==> config.mk <==
export PLATFORM = asap7
export DESIGN_NAME = mmu_skew_a_flat
export DESIGN_NICKNAME = d
export VERILOG_FILES = /design/src/rtl/mmu_skew_a_pkg.sv /design/src/rtl/mmu_skew_a_if.sv /design/src/rtl/mmu_skew_a_skew_lane.sv /design/src/rtl/mmu_skew_a.sv /design/src/flat_wrapper.sv
export SDC_FILE = /design/constraint.sdc
export NUM_CORES = 1
export LEC_CHECK = 0
export ABC_AREA = 1
export ABC_CLOCK_PERIOD_IN_PS = 275
export BUFFER_PORTS_ARGS = -buffer_cell BUFx2_ASAP7_75t_R
export CELL_PAD_IN_SITES_DETAIL_PLACEMENT = 1
export CELL_PAD_IN_SITES_GLOBAL_PLACEMENT = 1
export CORE_UTILIZATION = 30
export CORNER = BC
export CTS_BUF_LIST = BUFx8_ASAP7_75t_R
export CTS_CLUSTER_SIZE = 12
export DETAILED_ROUTE_END_ITERATION = 12
export PLACE_DENSITY_LB_ADDON = 0.1
export SYNTH_ARGS = -nofsm -noshare
export SYNTH_HDL_FRONTEND = slang
export SYNTH_HIERARCHICAL = 1
export SYNTH_MINIMUM_KEEP_SIZE = 0
export SYNTH_SLANG_ARGS = --single-unit
==> constraint.sdc <==
# times in ps, capacitances in fF
create_clock -name clk -period 275 [get_ports clk]
set_input_delay 55 -clock clk [delete_from_list [all_inputs] [get_ports clk]]
set_output_delay 55 -clock clk [all_outputs]
set_load 2 [all_outputs]
==> src/rtl/mmu_skew_a_pkg.sv <==
// Shared definitions for the MMU operand path: default array geometry and
// the skewer's FSM state encoding.
package mmu_skew_a_pkg;

    localparam int VAR_SIZE_DEF = 8;
    localparam int MMU_SIZE_DEF = 10;

    typedef enum logic [1:0] {
        ST_IDLE   = 2'd0,
        ST_STREAM = 2'd1,
        ST_DRAIN  = 2'd2
    } state_t;

endpackage

==> src/rtl/mmu_skew_a_if.sv <==
// Column-stream bus between the A buffer, the skewer and the MMU rows.
// The master side drives the stream controls, the slave side returns skewed lanes.
interface mmu_skew_a_if #(
    parameter int VAR_SIZE = mmu_skew_a_pkg::VAR_SIZE_DEF,
    parameter int MMU_SIZE = mmu_skew_a_pkg::MMU_SIZE_DEF
);
    logic                         stop;
    logic                         start;
    logic [7:0]                   dim_y_in;
    logic [VAR_SIZE*MMU_SIZE-1:0] B1_in;
    logic [VAR_SIZE*MMU_SIZE-1:0] A_out;
    logic [MMU_SIZE-1:0]          lane_valid;
    logic                         busy;
    logic                         done;

    modport master (
        output stop, start, dim_y_in, B1_in,
        input  A_out, lane_valid, busy, done
    );

    modport slave (
        input  stop, start, dim_y_in, B1_in,
        output A_out, lane_valid, busy, done
    );
endinterface

==> src/rtl/mmu_skew_a_skew_lane.sv <==
// Enable-gated delay line carrying one signed element plus its valid tag;
// DEPTH register stages, output forced to zero when the tag is low.
module skew_lane #(
    parameter int VAR_SIZE = 8,
    parameter int DEPTH    = 1
) (
    input  logic                clk,
    input  logic                rst_n,
    input  logic                en,
    input  logic [VAR_SIZE-1:0] din,
    input  logic                vin,
    output logic [VAR_SIZE-1:0] dout,
    output logic                vout
);
    logic [VAR_SIZE-1:0] data_q [DEPTH];
    logic                vld_q  [DEPTH];

    always_ff @(posedge clk or negedge rst_n) begin
        if (!rst_n) begin
            for (int k = 0; k < DEPTH; k++) begin
                data_q[k] <= '0;
                vld_q[k]  <= 1'b0;
            end
        end else if (en) begin
            data_q[0] <= din;
            vld_q[0]  <= vin;
            for (int k = 1; k < DEPTH; k++) begin
                data_q[k] <= data_q[k-1];
                vld_q[k]  <= vld_q[k-1];
            end
        end
    end

    assign vout = vld_q[DEPTH-1];
    assign dout = vld_q[DEPTH-1] ? data_q[DEPTH-1] : '0;

endmodule

==> src/rtl/mmu_skew_a.sv <==
// Diagonal skewer: streams dim_y columns into per-lane delay lines (lane i delayed
// by i extra cycles), then drains for MMU_SIZE cycles and pulses done.
module mmu_skew_a
    import mmu_skew_a_pkg::*;
#(
    parameter int VAR_SIZE = VAR_SIZE_DEF,
    parameter int MMU_SIZE = MMU_SIZE_DEF
) (
    input  logic        clk,
    input  logic        rst_n,
    mmu_skew_a_if.slave bus
);
    localparam int DW = $clog2(MMU_SIZE) + 1;
    localparam logic [DW-1:0] DRAIN_LAST = DW'(MMU_SIZE - 1);

    state_t        state, state_nxt;
    logic [7:0]    dim_y, dim_y_nxt;
    logic [7:0]    col_cnt, col_cnt_nxt;
    logic [DW-1:0] drain_cnt, drain_cnt_nxt;
    logic          zero_done, zero_done_nxt;

    logic                         shift_en;
    logic                         feed_valid;
    logic [VAR_SIZE*MMU_SIZE-1:0] feed_data;
    logic [VAR_SIZE-1:0]          lane_data [MMU_SIZE];
    logic                         lane_vld  [MMU_SIZE];

    assign shift_en   = !bus.stop;
    assign feed_valid = (state == ST_STREAM);
    assign feed_data  = feed_valid ? bus.B1_in : '0;

    always_ff @(posedge clk or negedge rst_n) begin
        if (!rst_n) begin
            state     <= ST_IDLE;
            dim_y     <= '0;
            col_cnt   <= '0;
            drain_cnt <= '0;
            zero_done <= 1'b0;
        end else if (shift_en) begin
            state     <= state_nxt;
            dim_y     <= dim_y_nxt;
            col_cnt   <= col_cnt_nxt;
            drain_cnt <= drain_cnt_nxt;
            zero_done <= zero_done_nxt;
        end
    end

    // Column count compares against dim_y-1 so a 255-column stream never wraps.
    always_comb begin
        state_nxt     = state;
        dim_y_nxt     = dim_y;
        col_cnt_nxt   = col_cnt;
        drain_cnt_nxt = drain_cnt;
        zero_done_nxt = 1'b0;
        case (state)
            ST_IDLE: begin
                if (bus.start) begin
                    if (bus.dim_y_in == 8'd0) begin
                        zero_done_nxt = 1'b1;
                    end else begin
                        state_nxt   = ST_STREAM;
                        dim_y_nxt   = bus.dim_y_in;
                        col_cnt_nxt = '0;
                    end
                end
            end
            ST_STREAM: begin
                if (col_cnt == dim_y - 8'd1) begin
                    state_nxt     = ST_DRAIN;
                    col_cnt_nxt   = '0;
                    drain_cnt_nxt = '0;
                end else begin
                    col_cnt_nxt = col_cnt + 8'd1;
                end
            end
            ST_DRAIN: begin
                if (drain_cnt == DRAIN_LAST) begin
                    state_nxt     = ST_IDLE;
                    drain_cnt_nxt = '0;
                end else begin
                    drain_cnt_nxt = drain_cnt + 1'b1;
                end
            end
            default: begin
                state_nxt = ST_IDLE;
            end
        endcase
    end

    assign bus.busy = (state != ST_IDLE);
    assign bus.done = zero_done || ((state == ST_DRAIN) && (drain_cnt == DRAIN_LAST));

    for (genvar i = 0; i < MMU_SIZE; i++) begin : g_lane
        skew_lane #(
            .VAR_SIZE (VAR_SIZE),
            .DEPTH    (i + 1)
        ) u_lane (
            .clk   (clk),
            .rst_n (rst_n),
            .en    (shift_en),
            .din   (feed_data[i*VAR_SIZE +: VAR_SIZE]),
            .vin   (feed_valid),
            .dout  (lane_data[i]),
            .vout  (lane_vld[i])
        );
    end

    always_comb begin
        bus.A_out      = '0;
        bus.lane_valid = '0;
        for (int i = 0; i < MMU_SIZE; i++) begin
            bus.A_out[i*VAR_SIZE +: VAR_SIZE] = lane_data[i];
            bus.lane_valid[i]                 = lane_vld[i];
        end
    end

endmodule

==> src/flat_wrapper.sv <==
// flat-port wrapper written by rule: the top's interface ports become plain ports
module mmu_skew_a_flat import mmu_skew_a_pkg::*;
#(
    parameter int VAR_SIZE = VAR_SIZE_DEF,
    parameter int MMU_SIZE = MMU_SIZE_DEF
)
  (clk, rst_n, bus_stop, bus_start, bus_dim_y_in, bus_B1_in, bus_A_out, bus_lane_valid, bus_busy, bus_done);
  mmu_skew_a_if #(.VAR_SIZE(VAR_SIZE), .MMU_SIZE(MMU_SIZE)) bus_i ();
  input  logic clk;
  input  logic rst_n;
  input wire logic [$bits(bus_i.stop)-1:0] bus_stop;
  input wire logic [$bits(bus_i.start)-1:0] bus_start;
  input wire logic [$bits(bus_i.dim_y_in)-1:0] bus_dim_y_in;
  input wire logic [$bits(bus_i.B1_in)-1:0] bus_B1_in;
  output wire logic [$bits(bus_i.A_out)-1:0] bus_A_out;
  output wire logic [$bits(bus_i.lane_valid)-1:0] bus_lane_valid;
  output wire logic [$bits(bus_i.busy)-1:0] bus_busy;
  output wire logic [$bits(bus_i.done)-1:0] bus_done;
  assign bus_i.stop = bus_stop;
  assign bus_i.start = bus_start;
  assign bus_i.dim_y_in = bus_dim_y_in;
  assign bus_i.B1_in = bus_B1_in;
  assign bus_A_out = bus_i.A_out;
  assign bus_lane_valid = bus_i.lane_valid;
  assign bus_busy = bus_i.busy;
  assign bus_done = bus_i.done;
  mmu_skew_a #(.VAR_SIZE(VAR_SIZE), .MMU_SIZE(MMU_SIZE)) u_core (.clk(clk), .rst_n(rst_n), .bus(bus_i));
endmodule
# [Word level (Yosys, flattened, before mapping)]
# Index checks and enable logic that the tools add are counted.
[word_totals] reg_bits=474 wordCells=120
[classes] n_addsub=3 n_eq_ne=8 n_mux=26 bitwise=2 n_reduce_logical=11
[ops] cell="$mux 8" n=13
[ops] cell="$mux 80" n=1
[ops] cell="$pmux 8 s2" n=1
[ops] cell="$mux 5" n=2
[ops] cell="$pmux 5 s2" n=1
[ops] cell="$add 8x1->8 const B" n=1
[ops] cell="$eq 8x8->1" n=1
[ops] cell="$logic_not 8->1" n=1
[ops] cell="$mux 2" n=4
[ops] cell="$reduce_and 4->1" n=2
[ops] cell="$sub 8x1->8 const B" n=1
[ops] cell="$ne 2x2->1 const B" n=3
[ops] cell="$pmux 2 s3" n=1
[ops] cell="$reduce_bool 2->1" n=3
[ops] cell="$add 5x1->5 const B" n=1
[ops] cell="$eq 5x4->1 const B" n=1
[ops] cell="$reduce_and 5->1" n=1
[ops] cell="$mux 1" n=3
[ops] cell="$reduce_and 3->1" n=1
[ops] cell="$eq 2x1->1 const B" n=1
[ops] cell="$eq 2x2->1 const B" n=1
[ops] cell="$logic_not 2->1" n=1
[ops] cell="$ne 2x1->1 const B" n=1
[ops] cell="$not 1->1" n=2
[ops] cell="other kinds (2)" n=2

# [Longest topological paths before layout]
# Gate-level depths: netlist (run 1).
[logic_depth] ltp_word=4 depth_mapped=11

# [By module]
# Netlist (run 1), hierarchy kept.
[modules_own_cells] mod="skew_lane at u_core.g_lane[8].u_lane" n_inst=1 cells_per_inst=424 area_per_inst_um2=67.520
[modules_own_cells] mod="skew_lane at u_core.g_lane[9].u_lane" n_inst=1 cells_per_inst=471 area_per_inst_um2=64.677
[modules_own_cells] mod="skew_lane at u_core.g_lane[7].u_lane" n_inst=1 cells_per_inst=377 area_per_inst_um2=59.968
[modules_own_cells] mod="skew_lane at u_core.g_lane[6].u_lane" n_inst=1 cells_per_inst=330 area_per_inst_um2=52.255
[modules_own_cells] mod="skew_lane at u_core.g_lane[5].u_lane" n_inst=1 cells_per_inst=283 area_per_inst_um2=44.542
[modules_own_cells] mod="skew_lane at u_core.g_lane[4].u_lane" n_inst=1 cells_per_inst=236 area_per_inst_um2=36.581
[modules_own_cells] mod="mmu_skew_a" n_inst=1 cells_per_inst=306 area_per_inst_um2=35.590
[modules_own_cells] mod="skew_lane at u_core.g_lane[3].u_lane" n_inst=1 cells_per_inst=189 area_per_inst_um2=28.868
[modules_own_cells] mod="skew_lane at u_core.g_lane[2].u_lane" n_inst=1 cells_per_inst=142 area_per_inst_um2=21.156
[modules_own_cells] mod="skew_lane at u_core.g_lane[1].u_lane" n_inst=1 cells_per_inst=95 area_per_inst_um2=13.545
[modules_own_cells] mod="skew_lane at u_core.g_lane[0].u_lane" n_inst=1 cells_per_inst=40 area_per_inst_um2=6.707

# [Worst setup path before layout (run 1)]
# No wires, ideal clock.
[synth_timing] path_type="input port to flip-flop" start="input port bus_stop" end="register u_core.dim_y[3]" setup_ps=5.4 t_arrival_ps=232.4 required_time_ps=269.6 path_slack_ps=37.1 cell_stages=5 n_path_buf=0 path_cell_list="INVx1 -> AND3x1 -> AND2x2 -> INVx1 -> AO21x1"
[synth_between] elab_chain_cells=2
[synth_rtl] item="start: declaration" line="flat_wrapper.sv:11" source="input wire logic [$bits(bus_i.stop)-1:0] bus_stop;"
[synth_rtl] item="$not 1->1 (no source line)"
[synth_rtl] item="$reduce_and 4->1 (no source line)"
[synth_rtl] item="end signal: assignment" line="mmu_skew_a.sv:41" source="dim_y <= dim_y_nxt;"
[synth_rtl] item="end: declaration" line="mmu_skew_a.sv:17" source="logic [7:0] dim_y, dim_y_nxt;"
# No other way between the ends.
# A chain may end at the register's enable or synchronous reset.

# [Worst setup path in the final report (run 1)]
[layout_timing] start="register u_core.drain_cnt[1]" end="output port bus_done"
[layout_between] elab_chain_cells=3
[layout_rtl] item="start: declaration" line="mmu_skew_a.sv:19" source="logic [DW-1:0] drain_cnt, drain_cnt_nxt;"
[layout_rtl] item="start signal: assignment" line="mmu_skew_a.sv:43" source="drain_cnt <= drain_cnt_nxt;"
[layout_rtl] item="$eq 5x4->1" line="mmu_skew_a.sv:91" source="assign bus.done = zero_done || ((state == ST_DRAIN) && (drain_cnt == DRAIN_LAST));"
[layout_rtl] item="$logic_and 1x1->1" line="mmu_skew_a.sv:91"
[layout_rtl] item="$logic_or 1x1->1" line="mmu_skew_a.sv:91"
[layout_rtl] item="end: declaration" line="flat_wrapper.sv:18" source="output wire logic [$bits(bus_i.done)-1:0] bus_done;"
# No other way between the ends.

==> results of run 1 <==
-- cell type report --
| cell class | count | share of cell area |
|---|---|---|
| clock inverter | 34 | 0.00344 |
| multi-input combinational | 1698 | 0.385 |
| inverter | 533 | 0.0525 |
| timing repair buffer | 346 | 0.0593 |
| tie | 519 | 0.0465 |
| sequential | 519 | 0.403 |
| tap | 351 | 0.0210 |
| clock buffer | 82 | 0.0294 |
-- routing by layer --
layer	vias up	global-route usage	share of wire
M1	9350	-	-
M2	13300	0.140	0.44
M3	469	0.115	0.48
M4	205	0.0149	0.048
M5	0	0.0150	0.029
M6	0	0	0
M7	-	0	0
-- Yosys cell counts, types with 19 or more instances --
cell type,count
AND3x1,92
BUFx12f,42
BUFx2,19
BUFx4f,25
BUFx6f,30
DFFASRHQNx1,519
INVx1,500
INVx2,23
NAND2x1,763
NAND2x2,565
NOR2x1,102
OAI21x1,101
-- path summary, 6_finish.rpt --
| path | start | end | slack (ps) | cells past startpoint |
|---|---|---|---|---|
| worst max-delay path | u_core/drain_cnt[1]$_DFFE_PN0P_ | bus_done | 15 | 4 |
| worst min-delay path | bus_B1_in[42] | u_core/g_lane[5].u_lane/data_q[42]$_DFFE_PN0P_ | 11 | 4 |
| worst max register to register | u_core/dim_y[1]$_DFFE_PN0P_ | u_core/drain_cnt[1]$_DFFE_PN0P_ | 40 | 9 |
| worst min register to register | u_core/g_lane[6].u_lane/data_q[49]$_DFFE_PN0P_ | u_core/g_lane[6].u_lane/data_q[49]$_DFFE_PN0P_ | 38 | 1 |
| max in group asynchronous | rst_n | u_core/g_lane[7].u_lane/data_q[48]$_DFFE_PN0P_ | 159 | 4 |
| min in group asynchronous | rst_n | u_core/g_lane[5].u_lane/data_q[45]$_DFFE_PN0P_ | 20 | 3 |
-- layout by cell type (no fill, tap or decap), drive strengths merged, types with 3 or more instances in the layout --
cell type,Yosys,final
NAND2,1328,1328
CKINVDC,3,3
XOR2,10,10
AO21,12,12
NAND3,4,4
TIEHI,11,519
AND3,92,92
BUF,132,428
AND2,11,11
INV,530,564
AOI21,11,11
NOR2,114,114
OAI21,101,101
DFFASRHQN,519,519
NOR3,7,7
XNOR2,4,4
-- worst max-delay path: cells and delay by family, from the launching register on --
family                 cells  cell delay (ps)
flip-flops                 1               49
AND/OR/NAND/NOR            1               39
buffers and inverters      2               33
AO/OA/AOI/OAI              1               13
-- through the flow --
step           power [uW]  std cells   util  area [um^2]
2_1_floorplan        6960       3401      -          454
3_3_place_gp         7370       3887  0.326          466
3_5_place_dp         7380       3887  0.326          466
4_1_cts              9910       4082  0.341          488
5_1_grt             10200       4082  0.341          488
6_report             9750       4082  0.341          488
-- sequential cells by signal, indices dropped and copies added, names as in the netlist --
name / count
u_core/g_lane.u_lane/data_q: 440
u_core/zero_done: 1
u_core/drain_cnt: 5
u_core/dim_y: 8
u_core/col_cnt: 8
u_core/g_lane.u_lane/vout: 10
u_core/state: 2
u_core/g_lane.u_lane/vld_q: 45
-- cells by family (layout without fill, tap and decap cells) --
| group | Yosys count | count (layout) |
|---|---|---|
| and+or+nand+nor | 1558 | 1558 |
| buffers and inverters | 665 | 995 |
| DFF | 519 | 519 |
| AOI/OAI and AO/OA | 126 | 126 |
| xor gates and xnor gates | 14 | 14 |
| other | 11 | 519 |
-- repair_timing --
| item | 4_1_cts | 5_1_grt |
|---|---|---|
| resized for setup | 1 | 0 |
| hold buffers | 79 | 0 |
| setup buffers | 0 | 0 |
| hold endpoints to repair | 112 | 0 |
| endpoints found under the setup margin | 1 | 0 |
-- power groups by stage --
stage	combinational (uW)	sequential [uW]	clock, uW
floorplan	3300	3660	0
global placement	3580	3780	0
detailed placement	3590	3790	0
CTS	3630	3740	2550
global route	3800	3770	2650
finish	3570	3720	2460
==> summary.md, run 1 <==
| Metric | Value |
|---|---|
| P_int | `5920 uW` |
| Setup Skew | `4.42 ps` |
| Clock power frac | `0.252` |
| P_leak | `0.249 uW` |
| Final hold viol count | `0` |
| Initial Util | `0.301` |
| RSZ-0062 raised after global routing | `no` |
| Yosys top cell area share | `0.456` |
| Yosys top cell by area | `DFFASRHQNx1` |
| Top_reg_cell synth | `DFFASRHQNx1` |
| GP Congestion | `0.515` |
| Seq pwr share | `0.382` |
| Die Footprint | `0.00159 mm^2` |
| Final WL | `7410 um` |
| M4 wire len | `355 um` |
| Crit Path Max Fanout | `3` |
| Post-synth design cell area | `431 um^2` |
| Max Clock Freq | `3850 MHz` |
| 1st-pass router iterations | `3` |
| FF/Latch Area | `197 um^2` |
| Net switching power figure | `3830 uW` |
| Largest cells by area after synthesis | `DFFASRHQNx1, NAND2x2, NAND2x1` |
| Post-place setup slack | `28.5 ps` |
| Clock root cell | `BUFx8` |
| Worst Setup End Kind | `output port` |
| H-tree level count | `3` |
| Vias per cell | `5.71` |
| I/O Buffers | `183` |
| Initial DRC count | `418` |
| Compound-Gate Fraction of Synth Area | `0.0334` |
| Cell chain of the critical path | `INVx1 > OR5x1 > OAI21x1 > BUFx2` |
| CP max stage cell | `DFFASRHQNx1` |
| WL/cell | `1.82 um` |
| Worst-skew pair later-pin latency | `72 ps` |
| Arrival @ worst endpoint | `205 ps` |
| DRC Markers | `0` |
| Slew headroom | `0.505` |
| First-pass GRT wire length | `12200 um` |
| # IOs | `184` |
| Worst hold margin | `10.5 ps` |
| CP Class | `register to output port` |
| M2 WL | `3290 um` |
| Largest net degree at the start of global routing | `82` |
| Max VDD drop | `5510 uV` |
| Total CTS buffers | `70` |
| Tightest Hold Check Type | `input pin to register` |
| Least-Margin Pin Slew | `158 ps` |
| CTS sink count | `519` |
| Final min period | `260 ps` |
| Reg clk slew, reported paths | `11 ps` |
| Antenna cells | `0` |
| Max Slew Vio Count | `0` |
| Netlist cell types | `33` |
| Post-synthesis simple-gate area fraction | `0.396` |
| Ratio of total power to cell area | `20000 mW/mm^2` |
| Slowest cell delay on critical path | `49 ps` |
| Largest family of logic cells by synthesized area | `simple AND/OR/NAND/NOR gates` |
| Die Y | `39.9 um` |
| Synth-to-layout area growth | `13.1%` |
| Final setup violation count | `0` |
| Warnings, synthesis | `43` |
| Status | `complete, no violations` |
| Critical path required time | `220 ps` |
| Avg Cell Area, Syn | `0.149 um^2` |
| Area occupied by multi-input gates | `188 um^2` |
| Vias in the first global route | `23.7k` |
| Sequential share of the synthesized area | `0.456` |
| Global-route usage over all layers | `0.0580` |
| Sw Share | `0.393` |
| Post-synthesis xor/xnor area fraction | `0.00524` |
| Syn Inst Count | `2893` |
| Nets | `3779` |
| Adder-Cell Fraction of Synth Area | `0` |
| Core box area | `0.00143 mm^2` |
| Row Count | `140` |
| Setup TNS | `0 ps` |
| HPWL after DPL | `4960 um` |
| Total grt overflow | `0` |
| Startpoint Class | `register` |
| Crit share post-route | `0.944` |
| Die X | `39.9 um` |
| Logic gate share of total power | `0.366` |
| Yosys reg bits | `519` |
| Layout cell share with drive strength beyond 1 | `0.287` |
| CTS tree | `built` |
| Maxcap violations | `0` |
| Async set-reset flop share out of synthesis | `1.00` |
| Via count | `23.3k` |
| Number of routed nets with antenna violations | `0` |
| M3 WL | `3560 um` |
| Clk buf depth | `3` |
| Final worst slack | `15.5 ps` |
| # fillers | `8157` |
No activity file was read; power rests on OpenSTA's default activity.
==> run 2: changes to the inputs <==
--- a/config.mk
+++ b/config.mk
@@ -5,7 +5,7 @@
 export SDC_FILE = /design/constraint.sdc
 export NUM_CORES = 1
 export LEC_CHECK = 0
-export ABC_AREA = 1
+export ABC_AREA = 0
 export ABC_CLOCK_PERIOD_IN_PS = 275
 export BUFFER_PORTS_ARGS = -buffer_cell BUFx2_ASAP7_75t_R
 export CELL_PAD_IN_SITES_DETAIL_PLACEMENT = 1
@@ -15,7 +15,7 @@
 export CTS_BUF_LIST = BUFx8_ASAP7_75t_R
 export CTS_CLUSTER_SIZE = 12
 export DETAILED_ROUTE_END_ITERATION = 12
-export PLACE_DENSITY_LB_ADDON = 0.1
+export PLACE_DENSITY = 0.6
 export SYNTH_ARGS = -nofsm -noshare
 export SYNTH_HDL_FRONTEND = slang
 export SYNTH_HIERARCHICAL = 1
==> summary.md, run 2 <==
| Metric | Value |
|---|---|
| Total CTS buffers | `67 (-4.3%)` |
| Yosys top cell by area | `DFFASRHQNx1` |
| P_int | `5610 uW (-5.2%)` |
| Antenna cells | `0 (unchanged)` |
| WL/cell | `1.78 um (-1.9%)` |
| Avg Cell Area, Syn | `0.150 um^2 (+0.47%)` |
| Crit share post-route | `0.950 (+0.00683)` |
| Nets | `3172 (-16%)` |
| M2 Usage GRT | `0.135 (-0.00511)` |
| Clk buf depth | `3 (unchanged)` |
| Sequential share of the synthesized area | `0.558 (+0.102)` |
| Yosys top cell area share | `0.558 (+0.102)` |
| Seq pwr share | `0.442 (+0.060)` |
| Initial Util | `0.303 (+0.00119)` |
| Largest net degree at the start of global routing | `190 (+130%)` |
| Via count | `20.3k (-13%)` |
| Setup Skew | `5.62 ps (+1.21 ps)` |
| Worst Setup End Kind | `output port` |
| Max Slew Vio Count | `58 (+58)` |
| Critical path required time | `220 ps (about the same)` |
| Commonest non-fill, non-tap cells in the layout | `DFFASRHQNx1, TIEHIx1, INVx1, NAND2x1, OA21x2` |
| Status | `finished with violations` |
| H-tree level count | `3 (unchanged)` |
| Yosys reg bits | `519 (unchanged)` |
| Die Footprint | `0.00132 mm^2 (-17%)` |
| Tightest Hold Check Type | `input pin to async pin` |
| Initial DRC count | `454 (+8.6%)` |
| Vias in the first global route | `19.4k (-18%)` |
| Final min period | `261 ps (+1.88 ps)` |
| Post-place setup slack | `28.1 ps (-0.421 ps)` |
| Maxcap violations | `0 (unchanged)` |
| Async set-reset flop share out of synthesis | `1.00 (unchanged)` |
| Die Y | `36.3 um (-9.1%)` |
| M4 Usage GRT | `0.0184 (+0.00347)` |
| Syn Inst Count | `2353 (-19%)` |
| Largest cells by area after synthesis | `DFFASRHQNx1, OA21x2, NAND2x1` |
| Logic gate share of total power | `0.254 (-0.112)` |
| Least-Margin Pin Slew | `353 ps (+195 ps)` |
| Most flop-heavy register | `u_core/g_lane.u_lane/data_q` |
| Final hold viol count | `0 (unchanged)` |
| Row Count | `126 (-10%)` |
| Max Clock Freq | `3830 MHz (-0.72%)` |
| Die X | `36.3 um (-9.1%)` |
| Core box area | `0.00116 mm^2 (-19%)` |
| Max reg flops | `440 (unchanged)` |
| Final worst slack | `13.6 ps (-1.88 ps)` |
| Setup TNS | `0 ps (unchanged)` |
| Final setup violation count | `0 (unchanged)` |
| M2 WL | `2660 um (-19%)` |
| Crit Path Max Fanout | `4 (+1)` |
| Slew headroom | `-0.104 (-0.609)` |
| Clock power frac | `0.304 (+0.052)` |
| GP Congestion | `0.528 (+2.5%)` |
| Final WL | `6130 um (-17%)` |
| Warnings, synthesis | `43 (unchanged)` |
| Worst-skew pair later-pin latency | `69 ps (-2 ps)` |
| M3 WL | `2860 um (-20%)` |
| I/O Buffers | `183 (unchanged)` |
| Post-synth design cell area | `353 um^2 (-18%)` |
| Startpoint Class | `register` |
| GRT M3 Usage | `0.108 (-0.00660)` |
| # IOs | `184 (unchanged)` |
| Synth top cells by count | `DFFASRHQNx1, INVx1, NAND2x1` |
| CP Class | `register to output port` |
| Gr busiest metal | `M2` |
| Clock root cell | `BUFx8` |
| Arrival @ worst endpoint | `206 ps (+2 ps)` |
| Net switching power figure | `2560 uW (-33%)` |
| CTS sink count | `519 (unchanged)` |
| Sw Share | `0.313 (-0.0800)` |
| DRC Markers | `0 (unchanged)` |
| First-pass GRT wire length | `9850 um (-20%)` |
| P_leak | `0.188 uW (-24%)` |
| Most numerous cell in the Yosys netlist | `DFFASRHQNx1` |
| Max VDD drop | `4890 uV (-11%)` |
| Total grt overflow | `0 (unchanged)` |
| Violated checks | `max-slew violations` |
| Fin util | `0.350 (+0.00864)` |
| Layout cell share with drive strength beyond 1 | `0.270 (-0.0172)` |
| Tot Pwr | `8170 uW (-16%)` |
| Ratio of total power to cell area | `20100 mW/mm^2 (+0.35%)` |
| HPWL after DPL | `3950 um (-20%)` |
| Reg clk slew, reported paths | `11 ps (about the same)` |
| Global-route usage over all layers | `0.0566 (-0.00141)` |
| Vias per cell | `5.91 (+3.4%)` |
| RSZ-0062 raised after global routing | `no` |
| 1st-pass router iterations | `4 (+1)` |
| M4 wire len | `385 um (+8.5%)` |
| Synth-to-layout area growth | `15.5%` |
| Netlist cell types | `39 (+18%)` |
| Top_reg_cell synth | `DFFASRHQNx1` |
| Number of routed nets with antenna violations | `0 (unchanged)` |
| CTS tree | `built` |
==> run 2: cell count changes in the layout (fill, tap and decap cells not counted), sizes merged, moves of 7 or more <==
cell | previous run | this run
AOI21 | 11 | 1
AO21 | 12 | 111
OAI21 | 101 | 8
OA21 | 0 | 407
BUF | 428 | 377
AND3 | 92 | 85
NOR2 | 114 | 180
INV | 564 | 453
OR3 | 0 | 7
NAND2 | 1328 | 412
==> run 2: kinds of logic (layout without fill, tap and decap cells) <==
| kind of cell | after synthesis | after routing | synth area share |
|---|---|---|---|
| other cells | 11 | 519 | 0.00136 |
| buf+inv | 566 | 830 | 0.103 |
| flops | 519 | 519 | 0.558 |
| xor+xnor | 11 | 11 | 0.00500 |
| compound gates | 538 | 538 | 0.154 |
| simple gates | 708 | 708 | 0.178 |
==> run 2: layout make-up <==
class / instances / area, um^2
flip-flops and latches: 519 / 197
tie cells: 519 / 22.7
multi-input cells: 1257 / 119
clock inverters: 29 / 1.56
clock buffers: 85 / 14.9
repair buffers: 292 / 24.6
fillers: 6675 / 758
well taps: 316 / 9.21
inverters: 424 / 18.6
==> run 2: what timing repair did <==
item | in CTS | in global routing
endpoints found under the hold margin | 66 | 0
gates cloned | 0 | 0
hold buffers | 45 | 0
setup buffers | 4 | 0
resized for setup | 1 | 0
endpoints found under the setup margin | 1 | 1
pin swaps | 2 | 1
==> run 2: final timing paths <==
| kind | start | to | slack, ps | cells past startpoint |
|---|---|---|---|---|
| setup / recovery | u_core/drain_cnt[4]$_DFFE_PN0P_ | bus_done | 14 | 4 |
| hold reg to reg | u_core/g_lane[8].u_lane/data_q[55]$_DFFE_PN0P_ | u_core/g_lane[8].u_lane/data_q[47]$_DFFE_PN0P_ | 44 | 2 |
| hold / removal | rst_n | u_core/g_lane[6].u_lane/data_q[51]$_DFFE_PN0P_ | 9 | 2 |
| min in group clk | bus_B1_in[4] | u_core/g_lane[0].u_lane/data_q[4]$_DFFE_PN0P_ | 9 | 3 |
| setup reg to reg | u_core/dim_y[2]$_DFFE_PN0P_ | u_core/col_cnt[5]$_DFFE_PN0P_ | 33 | 6 |
| max in group asynchronous | rst_n | u_core/g_lane[9].u_lane/data_q[71]$_DFFE_PN0P_ | 177 | 3 |
==> run 2: power by group through the flow <==
stage / sequential [uW] / clock [uW] / combinational [uW]
3_3_place_gp: 3670 / 0 / 2040
5_1_grt: 3650 / 2640 / 2200
6_report: 3610 / 2480 / 2070
2_1_floorplan: 3570 / 0 / 1800
3_5_place_dp: 3670 / 0 / 2050
4_1_cts: 3620 / 2540 / 2090
==> run 2: worst max-delay path: stages, from the launching register on <==
cell and delay [ps]:
DFFASRHQNx1 43, INVx1 12, OR5x1 41, OAI21x1 19, BUFx3 18
==> run 2: metal layers <==
metal	part of all wire	vias to the layer above
M1	-	8146
M6	0	0
M3	0.47	515
M2	0.43	11500
M7	0	-
M4	0.063	171
M5	0.036	0
==> run 2: through the flow <==
stage	area, um^2	cells	hold slack (ps)
6_report	407	3441	9.26
5_1_grt	407	3441	1.83
4_1_cts	407	3440	0.131
3_5_place_dp	387	3277	47.7
3_3_place_gp	387	3277	47.4
2_1_floorplan	375	2861	38.1
==> run 3: changes to the inputs <==
--- a/config.mk
+++ b/config.mk
@@ -6,7 +6,7 @@
 export NUM_CORES = 1
 export LEC_CHECK = 0
 export ABC_AREA = 0
-export ABC_CLOCK_PERIOD_IN_PS = 275
+export ABC_CLOCK_PERIOD_IN_PS = 280
 export BUFFER_PORTS_ARGS = -buffer_cell BUFx2_ASAP7_75t_R
 export CELL_PAD_IN_SITES_DETAIL_PLACEMENT = 1
 export CELL_PAD_IN_SITES_GLOBAL_PLACEMENT = 1
@@ -15,9 +15,7 @@
 export CTS_BUF_LIST = BUFx8_ASAP7_75t_R
 export CTS_CLUSTER_SIZE = 12
 export DETAILED_ROUTE_END_ITERATION = 12
-export PLACE_DENSITY = 0.6
+export PLACE_DENSITY = 0.59
 export SYNTH_ARGS = -nofsm -noshare
 export SYNTH_HDL_FRONTEND = slang
-export SYNTH_HIERARCHICAL = 1
-export SYNTH_MINIMUM_KEEP_SIZE = 0
 export SYNTH_SLANG_ARGS = --single-unit
==> constraint.sdc (replaced) <==
# times in ps, capacitances in fF
create_clock -name clk -period 280 [get_ports clk]
set_input_delay 56 -clock clk [delete_from_list [all_inputs] [get_ports clk]]
set_output_delay 56 -clock clk [all_outputs]
set_load 2 [all_outputs]
==> summary.md, run 3 <==
| Metric | Value |
|---|---|
| Status | `complete, no violations` |
| First-pass GRT wire length | `9540 um (-3.1%)` |
| CTS tree | `built` |
| Reg clk slew, reported paths | `13 ps (about the same)` |
| Largest cells by area after synthesis | `DFFASRHQNx1, AOI21x1, AND2x2` |
| Slew headroom | `0.338 (+0.443)` |
| H-tree level count | `2 (-1)` |
| Global-route usage over all layers | `0.0652 (+0.00854)` |
| Initial DRC count | `392 (-14%)` |
| Layout cell share with drive strength beyond 1 | `0.326 (+0.0557)` |
| Die X | `33.5 um (-7.8%)` |
| Crit share post-route | `0.951` |
| Tightest Hold Check Type | `input pin to register` |
| Syn Inst Count | `1708 (-27%)` |
| Post-Layout Cell Count | `2762 (-20%)` |
| DRC Markers | `0 (unchanged)` |
| Startpoint Class | `register` |
| Final min period | `266 ps` |
| Clock root cell | `BUFx8` |
| Synth top cells by count | `DFFASRHQNx1, AND2x2, AOI21x1` |
| Synth-to-layout area growth | `19.8%` |
| Setup TNS | `0 ps (unchanged)` |
| Crit Path Max Fanout | `4 (unchanged)` |
| Die Footprint | `0.00112 mm^2 (-15%)` |
| Post-DP Area | `334 um^2 (-14%)` |
| Max Clock Freq | `3760 MHz` |
| Total grt overflow | `0 (unchanged)` |
| Least-Margin Pin Slew | `212 ps (-142 ps)` |
| Post-place setup slack | `29.3 ps (+1.24 ps)` |
| Yosys top cell area share | `0.606 (+0.0474)` |
| Final setup violation count | `0 (unchanged)` |
| Clk buf depth | `3 (unchanged)` |
| Max reg flops | `440 (unchanged)` |
| Worst-skew pair later-pin latency | `71 ps (+2 ps)` |
| Maxcap violations | `0 (unchanged)` |
| Worst Setup End Kind | `output port` |
| WL/cell | `2.16 um (+21%)` |
| Post-synth design cell area | `297 um^2 (-16%)` |
| Yosys top cell by area | `DFFASRHQNx1` |
| Ratio of total power to cell area | `19500 mW/mm^2 (-2.7%)` |
| GP Congestion | `0.538 (+1.9%)` |
| Vias per cell | `6.39 (+8.2%)` |
| CP Class | `register to output port` |
| Row Count | `116 (-7.9%)` |
| Via count | `17.6k (-13%)` |
| RSZ-0062 raised after global routing | `no` |
| Async set-reset flop share out of synthesis | `1.00 (unchanged)` |
| Final hold viol count | `0 (unchanged)` |
| Number of routed nets with antenna violations | `0 (unchanged)` |
| Netlist cell types | `33 (-15%)` |
| Yosys reg bits | `474 (-8.7%)` |
| M3 WL | `2810 um (-1.7%)` |
| # fillers | `5352 (-20%)` |
| Nets | `2518 (-21%)` |
| 1st-pass router iterations | `4 (unchanged)` |
| Sequential share of the synthesized area | `0.606 (+0.0474)` |
| CTS sink count | `474 (-8.7%)` |
| # IOs | `184 (unchanged)` |
| Total CTS buffers | `57 (-15%)` |
| Most flop-heavy register | `u_core.g_lane.u_lane.data_q` |
| Slowest cell delay on critical path | `51 ps (+8 ps)` |
| Max Slew Vio Count | `0 (-100%)` |
| Die Y | `33.5 um (-7.8%)` |
| Warnings, synthesis | `1 (-98%)` |
| Final worst slack | `13.8 ps (+0.221 ps)` |
| Avg Cell Area, Syn | `0.174 um^2 (+16%)` |
| Initial Util | `0.302 (-0.000697)` |
| Commonest non-fill, non-tap cells in the layout | `DFFASRHQNx1, TIEHIx1, AND2x2, AOI21x1, BUFx2` |
| Final WL | `5950 um (-2.8%)` |
| Largest net degree at the start of global routing | `87 (-54%)` |
| Vias in the first global route | `17.7k (-8.9%)` |
| Inst Count DP | `2565 (-22%)` |
| M2 WL | `2550 um (-4.4%)` |
| P_leak | `0.164 uW (-13%)` |
| CP max stage cell | `DFFASRHQNx1` |
| M4 wire len | `408 um (+6.0%)` |
| Arrival @ worst endpoint | `210 ps (+4 ps)` |
| Core box area | `983 um^2 (-16%)` |
| Critical path required time | `224 ps (+4 ps)` |
| Post-CTS Resized | `0 (-1)` |
| HPWL after DPL | `3870 um (-2.1%)` |
| Fin area | `355 um^2 (-13%)` |
| Top_reg_cell synth | `DFFASRHQNx1` |
| Most numerous cell in the Yosys netlist | `DFFASRHQNx1` |
| Cell chain of the critical path | `INVx1 > AND5x1 > AO21x1 > BUFx2` |
| Antenna cells | `0 (unchanged)` |
| Setup Skew | `4.59 ps (-1.03 ps)` |
| Max VDD drop | `4690 uV (-4.2%)` |
| I/O Buffers | `183 (unchanged)` |
[run 3: changes by cell type after synthesis, moves of 82 or more]
cell and change:
INVx1 -319, NAND2x1 -324, OA21x2 -312, AND3x1 -82
AND2x2 +284, AOI21x1 +283, NOR2x1 -90, BUFx2 +86
[run 3: through the flow]
step,power [uW],hold WS (ps),util
5_1_grt,7210,0.522,0.362
3_3_place_gp,4810,38.3,0.340
2_1_floorplan,4470,37.5,-
4_1_cts,7020,0.0351,0.362
6_report,6940,7.89,0.362
3_5_place_dp,4840,38.4,0.340
[run 3: report_power, final]
group / total (uW) / switching [uW] / internal (uW)
clock: 2130 / 945 / 1190
combinational: 1510 / 735 / 775
sequential: 3300 / 419 / 2880
[run 3: path summary, 6_finish.rpt]
check	from	endpoint	slack, ps	depth (start not counted)
setup / recovery	u_core.drain_cnt[3]$_DFFE_PN0P_	bus_done	14	4
hold / removal	bus_B1_in[56]	u_core.g_lane[7].u_lane.data_q[56]$_DFFE_PN0N_	8	3
setup reg to reg	u_core.dim_y[1]$_DFFE_PN0P_	u_core.col_cnt[3]$_DFFE_PN0P_	41	6
hold reg to reg	u_core.g_lane[6].u_lane.data_q[27]$_DFFE_PN0N_	u_core.g_lane[6].u_lane.data_q[19]$_DFFE_PN0N_	35	1
max in group asynchronous	rst_n	u_core.g_lane[9].u_lane.data_q[28]$_DFFE_PN0N_	168	3
min in group asynchronous	rst_n	u_core.g_lane[6].u_lane.data_q[31]$_DFFE_PN0N_	17	2
[run 3: repair_timing]
action / CTS / global route
hold buffers: 92 / 0
setup endpoints to repair: 1 / 0
setup buffers: 1 / 0
hold endpoints to repair: 109 / 0
[run 3: cells by family after synthesis]
family | share of synthesized area
other | 0.000147
xor gates and xnor gates | 0.00825
and+or+nand+nor | 0.148
DFF | 0.606
buffers and inverters | 0.0462
AOI/OAI and AO/OA | 0.192
[run 3: layout make-up]
class                           instances  area, um^2  area share
Sequential cell                       474         180       0.505
Clock inverter                         32        1.68     0.00472
Inverter                              104        4.58      0.0129
Tap cell                              291        8.49      0.0239
Timing Repair Buffer                  310        24.4      0.0687
Multi-Input combinational cell       1005         103       0.291
Tie cell                              474        20.7      0.0583
Clock buffer                           72        12.6      0.0354
[run 3: critical path, delay by kind of cell (launching register included)]
family / cells / cell delay, ps
compound gates: 1 / 17
buf+inv: 2 / 32
flops: 1 / 51
simple gates: 1 / 39
[run 3: metal layers]
metal | vias to the layer above | share of wire | track usage
M1 | 6522 | - | -
M2 | 10300 | 0.43 | 0.160
M3 | 613 | 0.47 | 0.125
M4 | 184 | 0.069 | 0.0194
M5 | 0 | 0.032 | 0.0167
M6 | 0 | 0 | 0
M7 | - | 0 | 0
